`config.mk`:
```
export PLATFORM = asap7
export DESIGN_NAME = multi_player_ctrl
export DESIGN_NICKNAME = d
export VERILOG_FILES = /design/src/rtl/multi_player_ctrl.sv
export SDC_FILE = /design/constraint.sdc
export NUM_CORES = 1
export LEC_CHECK = 0
export BUFFER_PORTS_ARGS = -buffer_cell BUFx4_ASAP7_75t_R
export CORE_AREA = 1 1 18.6 18.8
export CORNER = BC
export CTS_BUF_LIST = BUFx4_ASAP7_75t_R
export DETAILED_ROUTE_END_ITERATION = 12
export DIE_AREA = 0 0 19.6 19.8
export MAX_ROUTING_LAYER = M5
export PLACE_DENSITY_LB_ADDON = 0.25
export REMOVE_ABC_BUFFERS = 1
export SYNTH_ARGS = -nofsm -noshare
export SYNTH_HDL_FRONTEND = slang
export SYNTH_SLANG_ARGS = --single-unit
```
`constraint.sdc`:
```
# times in ps, capacitances in fF
create_clock -name clk_i -period 880 [get_ports clk_i]
set_clock_uncertainty 20 [all_clocks]
set_input_delay 176 -clock clk_i [delete_from_list [all_inputs] [get_ports clk_i]]
set_output_delay 176 -clock clk_i [all_outputs]
set_load 2 [all_outputs]
```
`src/rtl/multi_player_ctrl.sv`:
```
// Per-player movement, wall-collision probing and sprite render for NUM_PLAYERS square players.
// Optional macro PLAYER_BLOCK_EN: players block each other's moves during UPDATE.
module multi_player_ctrl #(
  parameter int NUM_PLAYERS = 2,
  parameter int COLOR_BITS  = 24,
  parameter int SIZE        = 16,
  parameter int STEP        = 1,
  parameter int SCREEN_W    = 640,
  parameter int SCREEN_H    = 480
) (
  input  logic                      clk_i,
  input  logic                      reset_ni,
  input  logic                      tick_i,
  input  logic [4*NUM_PLAYERS-1:0]  move_i,
  input  logic                      display_enable_i,
  input  logic [9:0]                hpos_i,
  input  logic [9:0]                vpos_i,
  input  logic                      cannot_walk_through_i,
  output logic [10*NUM_PLAYERS-1:0] player_x_o,
  output logic [10*NUM_PLAYERS-1:0] player_y_o,
  output logic [4*NUM_PLAYERS-1:0]  collide_o,
  output logic                      player_hit_o,
  output logic [COLOR_BITS/3-1:0]   player_red_o,
  output logic [COLOR_BITS/3-1:0]   player_green_o,
  output logic [COLOR_BITS/3-1:0]   player_blue_o,
  output logic                      frame_done_o
);

  localparam int         CW = COLOR_BITS / 3;
  localparam int         IW = (NUM_PLAYERS > 1) ? $clog2(NUM_PLAYERS) : 1;
  localparam logic [9:0] SZ = 10'(SIZE);
  localparam logic [9:0] ST = 10'(STEP);

  typedef enum logic {SCAN, UPDATE} state_t;

  state_t        state_q, state_d;
  logic [IW-1:0] idx_q;
  logic          tick_pend_q, tick_held_q, frame_done_q;
  logic [9:0]    px_q   [NUM_PLAYERS];
  logic [9:0]    py_q   [NUM_PLAYERS];
  logic [3:0]    work_q [NUM_PLAYERS];
  logic [3:0]    coll_q [NUM_PLAYERS];

  logic       col_in   [NUM_PLAYERS];
  logic       row_in   [NUM_PLAYERS];
  logic [3:0] probe    [NUM_PLAYERS];
  logic [3:0] edge_blk [NUM_PLAYERS];

  logic solid, first_px, last_px, last_idx;

  assign solid    = display_enable_i && cannot_walk_through_i;
  assign first_px = display_enable_i && hpos_i == 10'd0 && vpos_i == 10'd0;
  assign last_px  = display_enable_i && hpos_i == 10'(SCREEN_W - 1) && vpos_i == 10'(SCREEN_H - 1);
  assign last_idx = idx_q == IW'(NUM_PLAYERS - 1);

  // Probe a one-pixel ring around each box; bit order {right,left,bottom,top}.
  always_comb begin
    for (int p = 0; p < NUM_PLAYERS; p++) begin
      col_in[p]      = hpos_i >= px_q[p] && hpos_i < px_q[p] + SZ;
      row_in[p]      = vpos_i >= py_q[p] && vpos_i < py_q[p] + SZ;
      probe[p][0]    = solid && col_in[p] && vpos_i == py_q[p] - 10'd1;
      probe[p][1]    = solid && col_in[p] && vpos_i == py_q[p] + SZ;
      probe[p][2]    = solid && row_in[p] && hpos_i == px_q[p] - 10'd1;
      probe[p][3]    = solid && row_in[p] && hpos_i == px_q[p] + SZ;
      edge_blk[p][0] = py_q[p] < ST;
      edge_blk[p][1] = py_q[p] + SZ + ST > 10'(SCREEN_H);
      edge_blk[p][2] = px_q[p] < ST;
      edge_blk[p][3] = px_q[p] + SZ + ST > 10'(SCREEN_W);
    end
  end

`ifdef PLAYER_BLOCK_EN
  // Touching counts as blocked so two boxes never end up edge-to-edge.
  function automatic logic near_other(input logic [9:0] ax, input logic [9:0] ay);
    logic hit;
    hit = 1'b0;
    for (int q = 0; q < NUM_PLAYERS; q++)
      if (IW'(q) != idx_q && ax <= px_q[q] + SZ && px_q[q] <= ax + SZ &&
          ay <= py_q[q] + SZ && py_q[q] <= ay + SZ)
        hit = 1'b1;
    return hit;
  endfunction
  logic [3:0] blk_bits;
`endif

  logic [3:0] mv, cf;
  logic       go_up, go_dn, go_lf, go_rt;
  logic [9:0] cur_x, cur_y, new_x, new_y;

  // NOTE: every always_comb output gets a default first, so no path can infer a latch.
  always_comb begin
    mv    = move_i[4*idx_q +: 4];
    cf    = coll_q[idx_q];
    cur_x = px_q[idx_q];
    cur_y = py_q[idx_q];
    go_up = mv[0] & ~mv[1] & ~cf[0];
    go_dn = mv[1] & ~mv[0] & ~cf[1];
    go_lf = mv[2] & ~mv[3] & ~cf[2];
    go_rt = mv[3] & ~mv[2] & ~cf[3];
    new_x = cur_x;
    new_y = cur_y;
    if (go_rt)      new_x = cur_x + ST;
    else if (go_lf) new_x = cur_x - ST;
    if (go_dn)      new_y = cur_y + ST;
    else if (go_up) new_y = cur_y - ST;
`ifdef PLAYER_BLOCK_EN
    blk_bits = 4'b0;
    if ((go_rt || go_lf) && near_other(new_x, cur_y)) begin
      new_x       = cur_x;
      blk_bits[2] = go_lf;
      blk_bits[3] = go_rt;
    end
    if ((go_up || go_dn) && near_other(cur_x, new_y)) begin
      new_y       = cur_y;
      blk_bits[0] = go_up;
      blk_bits[1] = go_dn;
    end
`endif
  end

  always_comb begin
    state_d = state_q;
    case (state_q)
      SCAN:    if (last_px)  state_d = UPDATE;
      UPDATE:  if (last_idx) state_d = SCAN;
      default: state_d = SCAN;
    endcase
  end

  // NOTE: sequential state uses non-blocking assignments so every register samples pre-edge values.
  always_ff @(posedge clk_i or negedge reset_ni) begin
    if (!reset_ni) state_q <= SCAN;
    else           state_q <= state_d;
  end

  // NOTE: the small position/flag arrays are registers, not RAM, so they are reset with everything else.
  always_ff @(posedge clk_i or negedge reset_ni) begin
    if (!reset_ni) begin
      idx_q        <= '0;
      tick_pend_q  <= 1'b0;
      tick_held_q  <= 1'b0;
      frame_done_q <= 1'b0;
      for (int p = 0; p < NUM_PLAYERS; p++) begin
        px_q[p]   <= 10'(32 + 64 * p);
        py_q[p]   <= 10'd32;
        work_q[p] <= 4'b0;
        coll_q[p] <= 4'b0;
      end
    end else begin
      frame_done_q <= 1'b0;
      if (state_q == SCAN) begin
        if (tick_i) tick_pend_q <= 1'b1;
        for (int p = 0; p < NUM_PLAYERS; p++) begin
          work_q[p] <= first_px ? probe[p] : (work_q[p] | probe[p]);
          if (last_px) coll_q[p] <= work_q[p] | probe[p] | edge_blk[p];
        end
        if (last_px) idx_q <= '0;
      end else begin
        // Ticks seen during UPDATE belong to the next frame.
        if (tick_i) tick_held_q <= 1'b1;
        if (tick_pend_q) begin
          px_q[idx_q] <= new_x;
          py_q[idx_q] <= new_y;
`ifdef PLAYER_BLOCK_EN
          coll_q[idx_q] <= coll_q[idx_q] | blk_bits;
`endif
        end
        if (last_idx) begin
          frame_done_q <= 1'b1;
          tick_pend_q  <= tick_held_q | tick_i;
          tick_held_q  <= 1'b0;
        end else begin
          idx_q <= idx_q + 1'b1;
        end
      end
    end
  end

  // Walk from the highest index down so the lowest overlapping index wins.
  always_comb begin
    player_hit_o   = 1'b0;
    player_red_o   = '0;
    player_green_o = '0;
    player_blue_o  = '0;
    for (int p = NUM_PLAYERS - 1; p >= 0; p--) begin
      if (display_enable_i && col_in[p] && row_in[p]) begin
        player_hit_o   = 1'b1;
        player_red_o   = {CW{p % 3 == 0}};
        player_green_o = {CW{p % 3 == 1}};
        player_blue_o  = {CW{p % 3 == 2}};
      end
    end
  end

  always_comb begin
    player_x_o = '0;
    player_y_o = '0;
    collide_o  = '0;
    for (int p = 0; p < NUM_PLAYERS; p++) begin
      player_x_o[10*p +: 10] = px_q[p];
      player_y_o[10*p +: 10] = py_q[p];
      collide_o[4*p +: 4]    = coll_q[p];
    end
  end

  assign frame_done_o = frame_done_q;

endmodule
```
[After elaboration in Yosys (flattened, before gate mapping)]
Index checks and enable logic that the tools add are counted.
Storage, ports and cells
  output and inout port bits: 74
  flip-flop bits (word level): 61
  bits of input ports: 33
Cells by class
  mux-type cells: 36
  reduce and logical (&&, ||, !) cells: 35
  shift-type cells: 1
  eq/ne operators: 11
  add/subtract/negate cells: 17
  bitwise gates (word level): 23
  $lt $le $gt $ge: 18
Operators by type and width (count)
  $mux W10: 11
  $eq A10 B10 Y1: 8
  $add A10 B1 Y10 const B: 6
  $sub A10 B1 Y10 const B: 6
  $add A10 B5 Y10 const B: 4
  $bwmux W20: 2
  $ge A10 B10 Y1: 4
  $lt A10 B1 Y1 const B: 4
  $lt A10 B10 Y1: 4
  $logic_and A1 B1 Y1: 26
  $mux W8: 3
  $gt A10 B10 Y1 const B: 2
  $gt A10 B9 Y1 const B: 2
  $logic_not A10 Y1: 2
  $mux W4: 5
  $or A4 B4 Y4: 4
  $mux W1: 13
  $demux W10 S1: 1
  $eq A10 B10 Y1 const B: 1
  $eq A10 B9 Y1 const B: 1
  $not A1 Y1: 9
  $and A1 B1 Y1: 8
  $reduce_and A2 Y1: 4
  $shiftx A8 B4 Y4: 1
  other kinds (8): 10

[Logic depth before layout (Yosys ltp)]
Gate-level depths: netlist of the first run.
  depth after elaboration: 9
  depth in mapped cells: 11

[Least setup slack after synthesis of the first run]
OpenSTA, ideal clock, no wires.
  path type: input to output
  start point: input vpos_i[2]
  end point: output player_green_o[1]
  data arrival time: 393.9 ps
  stages: 10
  setup slack: 290.1 ps
  path through: BUFx3 XNOR2x1 OR4x1 AOI22x1 OA31x2 MAJx2 AOI221x1 NAND2x1 AND3x1 BUFx2
On the way
  longest elaborated chain between the ends: 5
  elaborated cells on any way between the ends: 10
  classes of those cells: 4 x order compare; 2 x mux; 4 x reduce/logical
Ends and longest elaborated chain
  from (decl): RTL line 17  | input logic [9:0] vpos_i,
  $ge A10 B10 Y1 or $lt A10 B10 Y1 (tied branches): RTL line 60  | row_in[p] = vpos_i >= py_q[p] && vpos_i < py_q[p] + SZ;
  $logic_and A1 B1 Y1: RTL line 60
  $logic_and A1 B1 Y1: RTL line 186  | if (display_enable_i && col_in[p] && row_in[p]) begin
  $mux W8: RTL line 186
  $mux W8 (*): RTL line 186
  to (decl): RTL line 24  | output logic [COLOR_BITS/3-1:0] player_green_o,
Every way passes the cells marked *; elsewhere a longest branch is shown, timed or not.

[Worst setup path after layout of the first run]
  start point: input vpos_i[7]
  end point: output player_green_o[3]
Same word-level chain as after synthesis.

==> results by group, run 1 <==
GRT
  – Largest net degree at the start of global routing: 62
  – Vias in the first global route: between 7000 and 8000
  – GRT Overall Usage: 11.4%
  – Total gr overflow: 0
  – First-pass GRT wire length: 4.26 mm

STA
  – RSZ-0062 raised after global routing: no
  – Pins Over Slew Limit: 0
  – Final period utilization: 71.9%
  – Highest clock rate: between 1.5 and 2 GHz
  – Final setup fails: 0
  – Tmin final: ~630 ps
  – Setup slack after layout: 247 ps
  – Final Hold Viols: 0
  – Max-slew headroom: between 30 and 40%
  – Final hold slack: 26.8 ps
  – Tightest Pin Transition: ~210 ps
  – Setup TNS: 0 ps

Placement
  – PortBufs: roughly 100
  – Place WS: about 250 ps
  – Dpl hpwl: 2.11 mm
  – Placed cell area: 116 um^2
  – Gp weighted congestion: 0.623
  – Placed cell count: ~1100

Detailed routing
  – Vias: ~8600
  – 1st-iter DRT viols: roughly 190
  – Drt first pass iters: 4
  – DRC violations left: 0
  – Total Wirelength: between 2 and 3 mm
  – Post-DR wirelength/cell: ~2.5 um
  – Number of vias per cell: 7.60
  – Antenna-violating nets left: 0

Synthesis
  – Synth area leader: DFFASRHQNx1
  – Yosys warning count: 1
  – FF+latch count, synth: 61
  – Seq/Total Area, Yosys: ~22%
  – Synth Flop Type: DFFASRHQNx1
  – Synth Instances: approximately 920
  – Async set-reset flop share out of synthesis: 100%
  – Area contributors post-synth: DFFASRHQNx1, AO21x1, XNOR2x2
  – Mapped Area: 107 um^2
  – Yosys top cell area share: 21.6%
  – Syn Area/Cell: 0.116 um^2
  – Synth cell types: 41

Finish
  – Area Growth Syn to Fin: 9.95%
  – Final Util: a little under two fifths
  – Final net count: between 1000 and 1500
  – Diode count: 0
  – Post-route cell area: 117 um^2
  – Share of cells above drive strength 1: a little under two fifths
  – Fin cells: ~1100

Setup path
  – Reg2reg path depth: 8
  – R2R setup slack: 405 ps
  – Crit start category: input pin
  – CP arrival: roughly 440 ps
  – Worst R2R End: player_y_o[8]
  – Critical path class: input pin to primary output
  – Setup crit end kind: primary output
  – CP required: about 680 ps
  – FF-to-FF Start: idx_q
  – CP Max Fanout: 18

Floorplan
  – Die Wd: 19.6 um
  – Cell Rows: 65
  – Starting Density: a little over a third
  – DIE HEIGHT: 19.8 um
  – IO Count: about 110
  – CORE AREA: between 300 and 400 um^2
  – Die area: around 390 um^2

Clock tree
  – Hold buffer count at CTS: 0
  – Num CTS Buffers: 9
  – Setup bufs post-CTS: 0
  – H-tree depth: 3
  – Reg clk slew, reported paths: 17 ps
  – Post_cts resized: 0
  – Clk sinks: between 60 and 70
  – Clock root cell: BUFx4
  – CTS max path bufs: 2
  – Worst-Skew Late Latency: between 40 and 50 ps
  – CTS tree: built

Power and ir drop
  – Worst VDD drop: between 0.0005 and 0.0006 V
  – Power Dens Cells: between 1500 and 2000 nW/um^2
  – Leakage power: between 70 and 80 nW
  – Total power: around 0.19 mW

Min path
  – Sink of the worst hold path: work_q[6]
  – Hold path start: work_q[6]
  – Worst hold path type: flip-flop to flip-flop
  – Hold depth: 2

Outcome
  – Outcome: completed

Run
  – Max cap viols: 0
-- synth_stat cells, types with 11 or more instances --
cell type	n
MAJx2	13
AND2x2	91
AO21x1	108
OA211x2	17
AND3x1	41
AOI21x1	12
AO32x1	16
BUFx2	79
XNOR2x2	52
OA21x2	34
OR3x1	28
OR4x1	17
NOR2x1	40
NAND2x1	35
OR2x2	16
XOR2x2	39
DFFASRHQNx1	61
INVx1	98
BUFx3	11
AND4x1	36
-- worst max path at each step --
stage,cells past startpoint,end,from
global route,10,player_green_o[1],vpos_i[7]
CTS,10,player_green_o[1],vpos_i[7]
floorplan,8,player_green_o[0],vpos_i[7]
detailed placement,10,player_green_o[1],vpos_i[7]
finish,10,player_green_o[3],vpos_i[7]
global placement,10,player_green_o[6],vpos_i[7]
-- registers in the layout (all words and copies together) (netlist names) --
| register | count |
|---|---|
| player_x_o | 20 |
| player_y_o | 20 |
| work_q | 8 |
| tick_held_q | 1 |
| collide_o | 8 |
| idx_q | 1 |
| state_q | 1 |
| frame_done_o | 1 |
| tick_pend_q | 1 |
-- cell families (layout without fill, tap and decap cells) --
kind of cell	after synthesis	in the layout	share of synthesized area (%)
XOR/XNOR	96	96	14.5
other	2	69	0.0819
flip-flops	61	61	21.6
AND/OR/NAND/NOR	327	327	28.3
buffers and inverters	193	211	11.0
adder cells (fa/ha/maj)	13	13	1.60
AO/OA/AOI/OAI	227	227	22.9
-- metal layers --
| metal | wire, um | GRT usage (%) |
|---|---|---|
| M2 | 1280 | 22.5 |
| M3 | 1290 | 16.6 |
| M4 | 226 | 1.92 |
| M5 | 62 | 1.75 |
| M6 | 0 | - |
| M7 | 0 | - |
-- worst max-delay path: stages --
cell and delay [ps]:
BUFx4 27, XOR2x1 32, AND4x1 30, OR5x1 17
OA31x2 21, MAJx2 17, AOI221x1 34, NAND2x1 17
AND3x1 32, BUFx4 26
-- layout make-up --
| cell class | instances | area [um^2] |
|---|---|---|
| clock inverter | 5 | 0.335 |
| fill | 1636 | 191 |
| timing repair buffer | 98 | 10.0 |
| sequential | 61 | 23.1 |
| inverter | 98 | 4.29 |
| clock buffer | 10 | 1.02 |
| tap | 130 | 3.79 |
| tie | 69 | 3.02 |
| multi-input combinational | 663 | 71.9 |
-- report_power, final --
group	total (mW)	switching, mW	internal [mW]
Clock	0.0720	0.0427	0.0294
Combinational	0.0566	0.0292	0.0274
Sequential	0.0604	0.0000750	0.0603
Total	0.189	0.0720	0.117
-- layout by cell type (no fill, tap or decap), types with 6 or more instances in the layout --
cell / Yosys / final
TIELOx1: 1 / 8
XOR2x2: 39 / 39
AND2x2: 91 / 91
OR2x2: 16 / 16
OA21x2: 34 / 34
AND4x1: 36 / 36
AND3x1: 41 / 41
OR4x1: 17 / 17
AOI21x1: 12 / 12
AOI211x1: 6 / 6
OR3x1: 28 / 28
AND5x1: 10 / 10
NOR2x1: 40 / 40
MAJx2: 13 / 13
XNOR2x2: 52 / 52
DFFASRHQNx1: 61 / 61
OR5x1: 7 / 7
INVx1: 98 / 98
AO21x1: 108 / 108
BUFx4: 0 / 108
OA211x2: 17 / 17
AO221x1: 7 / 7
TIEHIx1: 1 / 61
AO22x1: 8 / 8
NAND2x1: 35 / 35
AO32x1: 16 / 16
(Power assumes the default switching activity.)
==> run 2: changes to the inputs <==
--- a/config.mk
+++ b/config.mk
@@ -5,12 +5,13 @@
 export SDC_FILE = /design/constraint.sdc
 export NUM_CORES = 1
 export LEC_CHECK = 0
+export ABC_AREA = 1
 export BUFFER_PORTS_ARGS = -buffer_cell BUFx4_ASAP7_75t_R
-export CORE_AREA = 1 1 18.6 18.8
+export CORE_AREA = 1 1 19.7 19.9
 export CORNER = BC
 export CTS_BUF_LIST = BUFx4_ASAP7_75t_R
 export DETAILED_ROUTE_END_ITERATION = 12
-export DIE_AREA = 0 0 19.6 19.8
+export DIE_AREA = 0 0 20.7 20.9
 export MAX_ROUTING_LAYER = M5
 export PLACE_DENSITY_LB_ADDON = 0.25
 export REMOVE_ABC_BUFFERS = 1
==> constraint.sdc (replaced) <==
# times in ps, capacitances in fF
create_clock -name clk_i -period 560 [get_ports clk_i]
set_clock_uncertainty 20 [all_clocks]
set_input_delay 112 -clock clk_i [delete_from_list [all_inputs] [get_ports clk_i]]
set_output_delay 112 -clock clk_i [all_outputs]
set_load 2 [all_outputs]
==> run 2 against run 1 <==
Wire length shrank 0.53%. First-iteration DRC count shrank 45%. Highest routed layer unchanged. Synthesized cell count up 13%. Synthesized area grew 13%. Critical path type is now flip-flop to primary output. Largest cell class unchanged. Worst setup slack lost 160 ps. Register-to-register slack got worse by 200 ps. Global-route usage down 1.0 points. Design area rose by 13%. Non-clock buffer count up 3. Total power rose by 69%. Combinational power grew 38%.
==> results by group, run 2 <==
Clock tree
  – Worst-Skew Late Latency: 50 ps (about the same)
  – H-tree depth: 3 (unchanged)
  – CTS tree: built
  – CTS max path bufs: 2 (unchanged)
  – Setup bufs post-CTS: 0 (unchanged)
  – Clk sinks: 61 (unchanged)
  – Reg clk slew, reported paths: 21 ps (+4 ps)
  – Hold buffer count at CTS: 0 (unchanged)
  – Post_cts resized: 0 (unchanged)
  – Num CTS Buffers: 9 (unchanged)
  – Clock root cell: BUFx4

Run
  – Max cap viols: 0 (unchanged)

Placement
  – Placed cell area: 131 um^2 (+13%)
  – Placed cell count: 1264 (+13%)
  – Place WS: 108 ps (-142 ps)
  – Dpl hpwl: 2.32 mm (+10%)
  – Gp weighted congestion: 0.596 (-4.3%)
  – PortBufs: 98 (unchanged)

GRT
  – Total gr overflow: 0 (unchanged)
  – First-pass GRT wire length: 4.35 mm (+2.3%)
  – Largest net degree at the start of global routing: 62 (unchanged)
  – GRT Overall Usage: 10.4% (-1.0 points)
  – Vias in the first global route: 7945 (+5.4%)

Floorplan
  – DIE HEIGHT: 20.9 um (+5.6%)
  – Die area: 433 um^2 (+11%)
  – Starting Density: 34.8% (+0.089 points)
  – Die Wd: 20.7 um (+5.6%)
  – Cell Rows: 69 (+6.2%)
  – IO Count: 107 (unchanged)
  – CORE AREA: 347 um^2 (+13%)

Finish
  – Diode count: 0 (unchanged)
  – Share of cells above drive strength 1: 30.5% (-7.6 points)
  – Area Growth Syn to Fin: 9.89% (about the same)
  – Most common cell after layout, fill and taps aside: NAND2x1
  – Post-route cell area: 133 um^2 (+13%)
  – Final net count: 1170 (+13%)
  – Fin cells: 1280 (+13%)
  – Most frequent cells in the layout: NAND2x1, INVx1, NOR2x1

Power and ir drop
  – Leakage power: 90.8 nW (+18%)
  – Power Dens Cells: 2410 nW/um^2 (+50%)
  – Worst VDD drop: 0.000837 V (+57%)
  – Total power: 0.320 mW (+69%)

Synthesis
  – Yosys top cell area share: 19.2% (-2.5 points)
  – Synth Instances: 1041 (+13%)
  – Seq/Total Area, Yosys: 19.2% (-2.5 points)
  – Synth cell types: 45 (+9.8%)
  – Mapped Area: 121 um^2 (+13%)
  – Syn Area/Cell: 0.116 um^2 (-0.26%)
  – Async set-reset flop share out of synthesis: 100% (unchanged)
  – Synth area leader: DFFASRHQNx1
  – Yosys warning count: 1 (unchanged)
  – Area contributors post-synth: DFFASRHQNx1, NAND2x1, NOR2x1
  – Most instantiated library cell after synthesis: NAND2x1
  – Synth Flop Type: DFFASRHQNx1
  – Top cells by count, synth: NAND2x1, INVx1, NOR2x1
  – FF+latch count, synth: 61 (unchanged)

STA
  – Final setup fails: 0 (unchanged)
  – Tightest Pin Transition: 239 ps (+32.4 ps)
  – Final Hold Viols: 0 (unchanged)
  – Highest clock rate: about 2.1 GHz
  – Setup TNS: 0 ps (unchanged)
  – Pins Over Slew Limit: 0 (unchanged)
  – Max-slew headroom: 25.3% (-10 points)
  – Final period utilization: about 84%
  – RSZ-0062 raised after global routing: no
  – Setup slack after layout: 92.1 ps (-155 ps)
  – Tmin final: around 470 ps

Setup path
  – Worst path bufs/invs: 1 (-1)
  – Critical path's top delay family: simple AND/OR/NAND/NOR gates
  – Cell Chain, Critical Path: NOR2x2 > NAND2x2 > OA21x2 > NOR2x1 > AOI22x1 > OAI21x1 > AOI21x1 > AND3x4 > NOR2x2 > BUFx4
  – CP arrival: 336 ps (-101 ps)
  – Slowest CP cell: DFFASRHQNx1
  – CP required: 428 ps (-256 ps)
  – Crit-path max cell delay: 73 ps (+38 ps)
  – Critical Path Most Common Cell: NOR2x2
  – Setup crit end kind: primary output
  – Crit start category: flip-flop
  – Critical path class: flip-flop to primary output
  – CP Max Fanout: 9 (-9)

Detailed routing
  – Drt first pass iters: 3 (-1)
  – Total Wirelength: 2.84 mm (-0.53%)
  – 1st-iter DRT viols: 103 (-45%)
  – Antenna-violating nets left: 0 (unchanged)
  – DRC violations left: 0 (unchanged)
  – Post-DR wirelength/cell: 2.22 um (-12%)
  – Number of vias per cell: 6.85 (-9.9%)
  – Vias: 8768 (+1.7%)

Min path
  – Worst hold path type: flip-flop to flip-flop

Outcome
  – Outcome: completed
[run 2: per-layer routing]
metal  wire, um  track usage [%]
M6            0                -
M3         1350             15.7
M7            0                -
M2         1250             19.8
M4          176             1.76
M5           64             1.59
[run 2: cell type report]
cell class / count / area (um^2)
Timing Repair Buffer: 101 / 10.4
Inverter: 140 / 6.52
Sequential cell: 61 / 23.1
Clock buffer: 9 / 0.919
Tap cell: 138 / 4.02
Tie cell: 69 / 3.02
Multi-Input combinational cell: 755 / 83.9
Fill cell: 1777 / 214
Clock inverter: 7 / 0.802
[run 2: logic make-up after synthesis]
group | count (synthesis) | synth area share (%)
xor gates and xnor gates | 77 | 10.3
adders and majority gates | 13 | 1.41
DFF | 61 | 19.2
other | 2 | 0.0725
buffers and inverters | 223 | 11.3
AOI/OAI and AO/OA | 226 | 20.9
and+or+nand+nor | 439 | 36.9
[run 2: where the power goes]
part	internal (mW)	switching (mW)	total (mW)
sequential	0.119	0.0000850	0.119
combinational	0.0309	0.0473	0.0782
clock	0.0461	0.0769	0.123
total	0.196	0.124	0.320
[run 2: final timing paths]
check / from / end / slack (ps) / cells past startpoint
min in group asynchronous: reset_ni / player_y_o[18] / 45 / 1
worst min-delay path: tick_pend_q / tick_pend_q / 20 / 1
max in group asynchronous: reset_ni / player_x_o[15] / 354 / 1
worst max-delay path: player_y_o[5] / player_green_o[1] / 92 / 10
worst max register to register: idx_q / player_y_o[6] / 208 / 10
worst min register to register: tick_pend_q / tick_pend_q / 20 / 1
[run 2: stage by stage]
step	hold WS, ps	utilization (%)
after floorplan	18.0	-
after global placement	19.3	37.7
after detailed placement	19.9	37.7
after CTS	20.0	38.2
after global routing	21.7	38.2
final	20.1	38.2
[run 2: worst reg2reg max path: stages, from the launching register on]
cell	delay, ps
DFFASRHQNx1	98
BUFx6f	38
NAND2x1	40
OAI21x1	19
INVx1	13
AND3x4	26
INVx1	14
OR3x1	22
OA21x2	14
XOR2x1	21
AOI21x1	11
==> run 3: changes to the inputs <==
==> constraint.sdc (replaced) <==
# times in ps, capacitances in fF
create_clock -name clk_i -period 390 [get_ports clk_i]
set_clock_uncertainty 20 [all_clocks]
set_input_delay 78 -clock clk_i [delete_from_list [all_inputs] [get_ports clk_i]]
set_output_delay 78 -clock clk_i [all_outputs]
set_load 2 [all_outputs]
==> run 3 against run 2 <==
Total power is 40% higher. Design area is 3.3% higher. First-iteration DRC count is 39% higher. Die area stayed put. Wire length is 3.5% higher. Final cell count is 3.6% higher. The run now ends with setup timing unresolved. Largest cell class unchanged. Critical path depth is 1 higher. Utilization is 1.3 points higher. Via count is 1.3% higher. Clock power is 33% higher. Non-clock buffer count is 47 higher. Sequential share of layout area is 0.55 points lower.
==> results by group, run 3 (synthesis gave the netlist of run 2 again) <==
Finish
  – Most frequent cells in the layout: NAND2x1, INVx1, NOR2x1
  – Share of cells above drive strength 1: 33.3% (+2.9 points)
  – Fin cells: 1326 (+3.6%)
  – Area Growth Syn to Fin: 13.5%
  – Final net count: 1217 (+4.0%)
  – Final Util: 39.5% (+1.3 points)
  – Most common cell after layout, fill and taps aside: NAND2x1
  – Diode count: 0 (unchanged)

STA
  – Setup slack after layout: -3.56 ps (-95.6 ps)
  – RSZ-0062 raised after global routing: yes
  – Tmin final: 394 ps
  – Highest clock rate: 2.54 GHz
  – Final setup fails: 9 (+9)
  – Setup TNS: -25.6 ps (-25.6 ps)
  – Final Hold Viols: 0 (unchanged)
  – Max-slew headroom: 59.9% (+35 points)
  – Final period utilization: 101%
  – Pins Over Slew Limit: 0 (unchanged)
  – Tightest Pin Transition: 128 ps (-111 ps)

Setup path
  – CP Max Fanout: 8 (-1)
  – CP arrival: 296 ps (-40 ps)
  – Cell Chain, Critical Path: NOR2x2 > NAND2x2 > NOR2x1 > XOR2x2 > NOR2x1 > OAI21x1 > NOR3x1 > NOR2x2 > AND3x4 > BUFx6f > BUFx4
  – Crit-path max cell delay: 55 ps (-17 ps)
  – CP required: 292 ps (-136 ps)
  – Critical path class: flip-flop to primary output
  – R2R setup slack: 81 ps (-127 ps)
  – FF-to-FF Start: idx_q
  – CP endpoint: player_red_o[6]
  – Worst path bufs/invs: 2 (+1)
  – Critical path's top delay family: simple AND/OR/NAND/NOR gates
  – Worst R2R End: player_x_o[12]
  – Crit start category: flip-flop
  – Setup crit end kind: primary output
  – Worst Setup SP: player_x_o[7]
  – Slowest CP cell: DFFASRHQNx1
  – CP Depth: 11 (+1)
  – Reg2reg path depth: 10 (unchanged)

Detailed routing
  – Antenna-violating nets left: 0 (unchanged)
  – Post-DR wirelength/cell: 2.21 um (-0.10%)
  – DRC violations left: 0 (unchanged)
  – Total Wirelength: 2.94 mm (+3.5%)
  – 1st-iter DRT viols: 143 (+39%)
  – Number of vias per cell: 6.70 (-2.2%)
  – Drt first pass iters: 4 (+1)
  – Vias: 8879 (+1.3%)

Clock tree
  – H-tree depth: 3 (unchanged)
  – Reg clk slew, reported paths: 17 ps (-3 ps)
  – CTS max path bufs: 2 (unchanged)
  – Worst-Skew Late Latency: 49 ps (about the same)
  – Clock root cell: BUFx4
  – CTS tree: built
  – Hold buffer count at CTS: 0 (unchanged)
  – Num CTS Buffers: 9 (unchanged)
  – Clk sinks: 61 (unchanged)

Floorplan
  – CORE AREA: 347 um^2 (unchanged)
  – Die Wd: 20.7 um (unchanged)
  – Cell Rows: 69 (unchanged)
  – Die area: 433 um^2 (unchanged)
  – IO Count: 107 (unchanged)
  – Starting Density: 34.8% (unchanged)
  – DIE HEIGHT: 20.9 um (unchanged)

GRT
  – Largest net degree at the start of global routing: 50 (-19%)
  – GRT Overall Usage: 10.7% (+0.34 points)
  – Total gr overflow: 0 (unchanged)
  – First-pass GRT wire length: 4.45 mm (+2.3%)
  – Vias in the first global route: 8048 (+1.3%)

Outcome
  – Outcome: complete, but fails checks
  – Failing checks: setup timing

Min path
  – Worst hold path type: input pin to async pin

Power and ir drop
  – Worst VDD drop: 0.00143 V (+71%)
  – Total power: 0.448 mW (+40%)
  – Power Dens Cells: 3270 nW/um^2 (+36%)
  – Leakage power: 97.0 nW (+6.8%)

Placement
  – Placed cell count: 1287 (+1.8%)
  – Gp weighted congestion: 0.618 (+3.7%)
  – Dpl hpwl: 2.41 mm (+4.1%)
  – Place WS: 15.9 ps (-92.1 ps)
  – PortBufs: 98 (unchanged)

Run
  – Max cap viols: 0 (unchanged)
==> run 3: changes by cell type in the layout (fill, tap and decap cells not counted), moves of 2 or more <==
cell	before	now
BUFx4f	0	2
BUFx3	1	46
BUFx4	107	100
INVx5	2	0
BUFx6f	2	10
==> run 3: final cells by class <==
type / instances / area (um^2)
clock buffers: 10 / 1.02
clock inverters: 5 / 0.350
fillers: 1875 / 210
inverters: 140 / 6.52
multi-input cells: 755 / 84.1
flip-flops and latches: 61 / 23.1
well taps: 138 / 4.02
tie cells: 69 / 3.02
repair buffers: 148 / 14.9
==> run 3: power by group <==
group	switching (mW)	internal (mW)
combinational	0.0688	0.0459
clock	0.0960	0.0667
sequential	0.0000809	0.170
==> run 3: layer usage <==
metal | vias up | routed length [um] | GRT usage [%]
M1 | 3509 | - | -
M2 | 4943 | 1260 | 19.9
M3 | 362 | 1410 | 16.4
M4 | 65 | 197 | 1.90
M5 | 0 | 71 | 1.89
M6 | 0 | 0 | -
M7 | - | 0 | -
==> run 3: worst reg2reg max path: stages, from the launching register on <==
cell and delay, ps:
DFFASRHQNx1 47, BUFx3 29, NAND2x1 56, OAI21x1 21
INVx1 17, NOR2x1 18, AND2x2 22, AO21x1 17
XOR2x2 23, NAND2x1 10, OA21x2 17
==> run 3: worst min path at each step <==
| stage | end | slack (ps) | cells after the start |
|---|---|---|---|
| CTS | tick_pend_q | 20 | 1 |
| finish | player_y_o[16] | 19 | 1 |
| global route | player_y_o[16] | 18 | 1 |
| detailed placement | tick_pend_q | 20 | 1 |
| global placement | tick_held_q | 20 | 1 |
| floorplan | tick_held_q | 18 | 1 |
==> run 3: stage by stage <==
| step | hold WS [ps] | cell area (um^2) |
|---|---|---|
| 2_1_floorplan | 18.0 | 117 |
| 3_3_place_gp | 19.6 | 133 |
| 3_5_place_dp | 19.5 | 133 |
| 4_1_cts | 20.4 | 136 |
| 5_1_grt | 17.7 | 137 |
| 6_report | 19.0 | 137 |
==> run 3: what timing repair did <==
action	CTS	global route
endpoints found under the setup margin	17	17
pin swaps	11	8
gates resized for setup	0	18
setup buffers	16	8
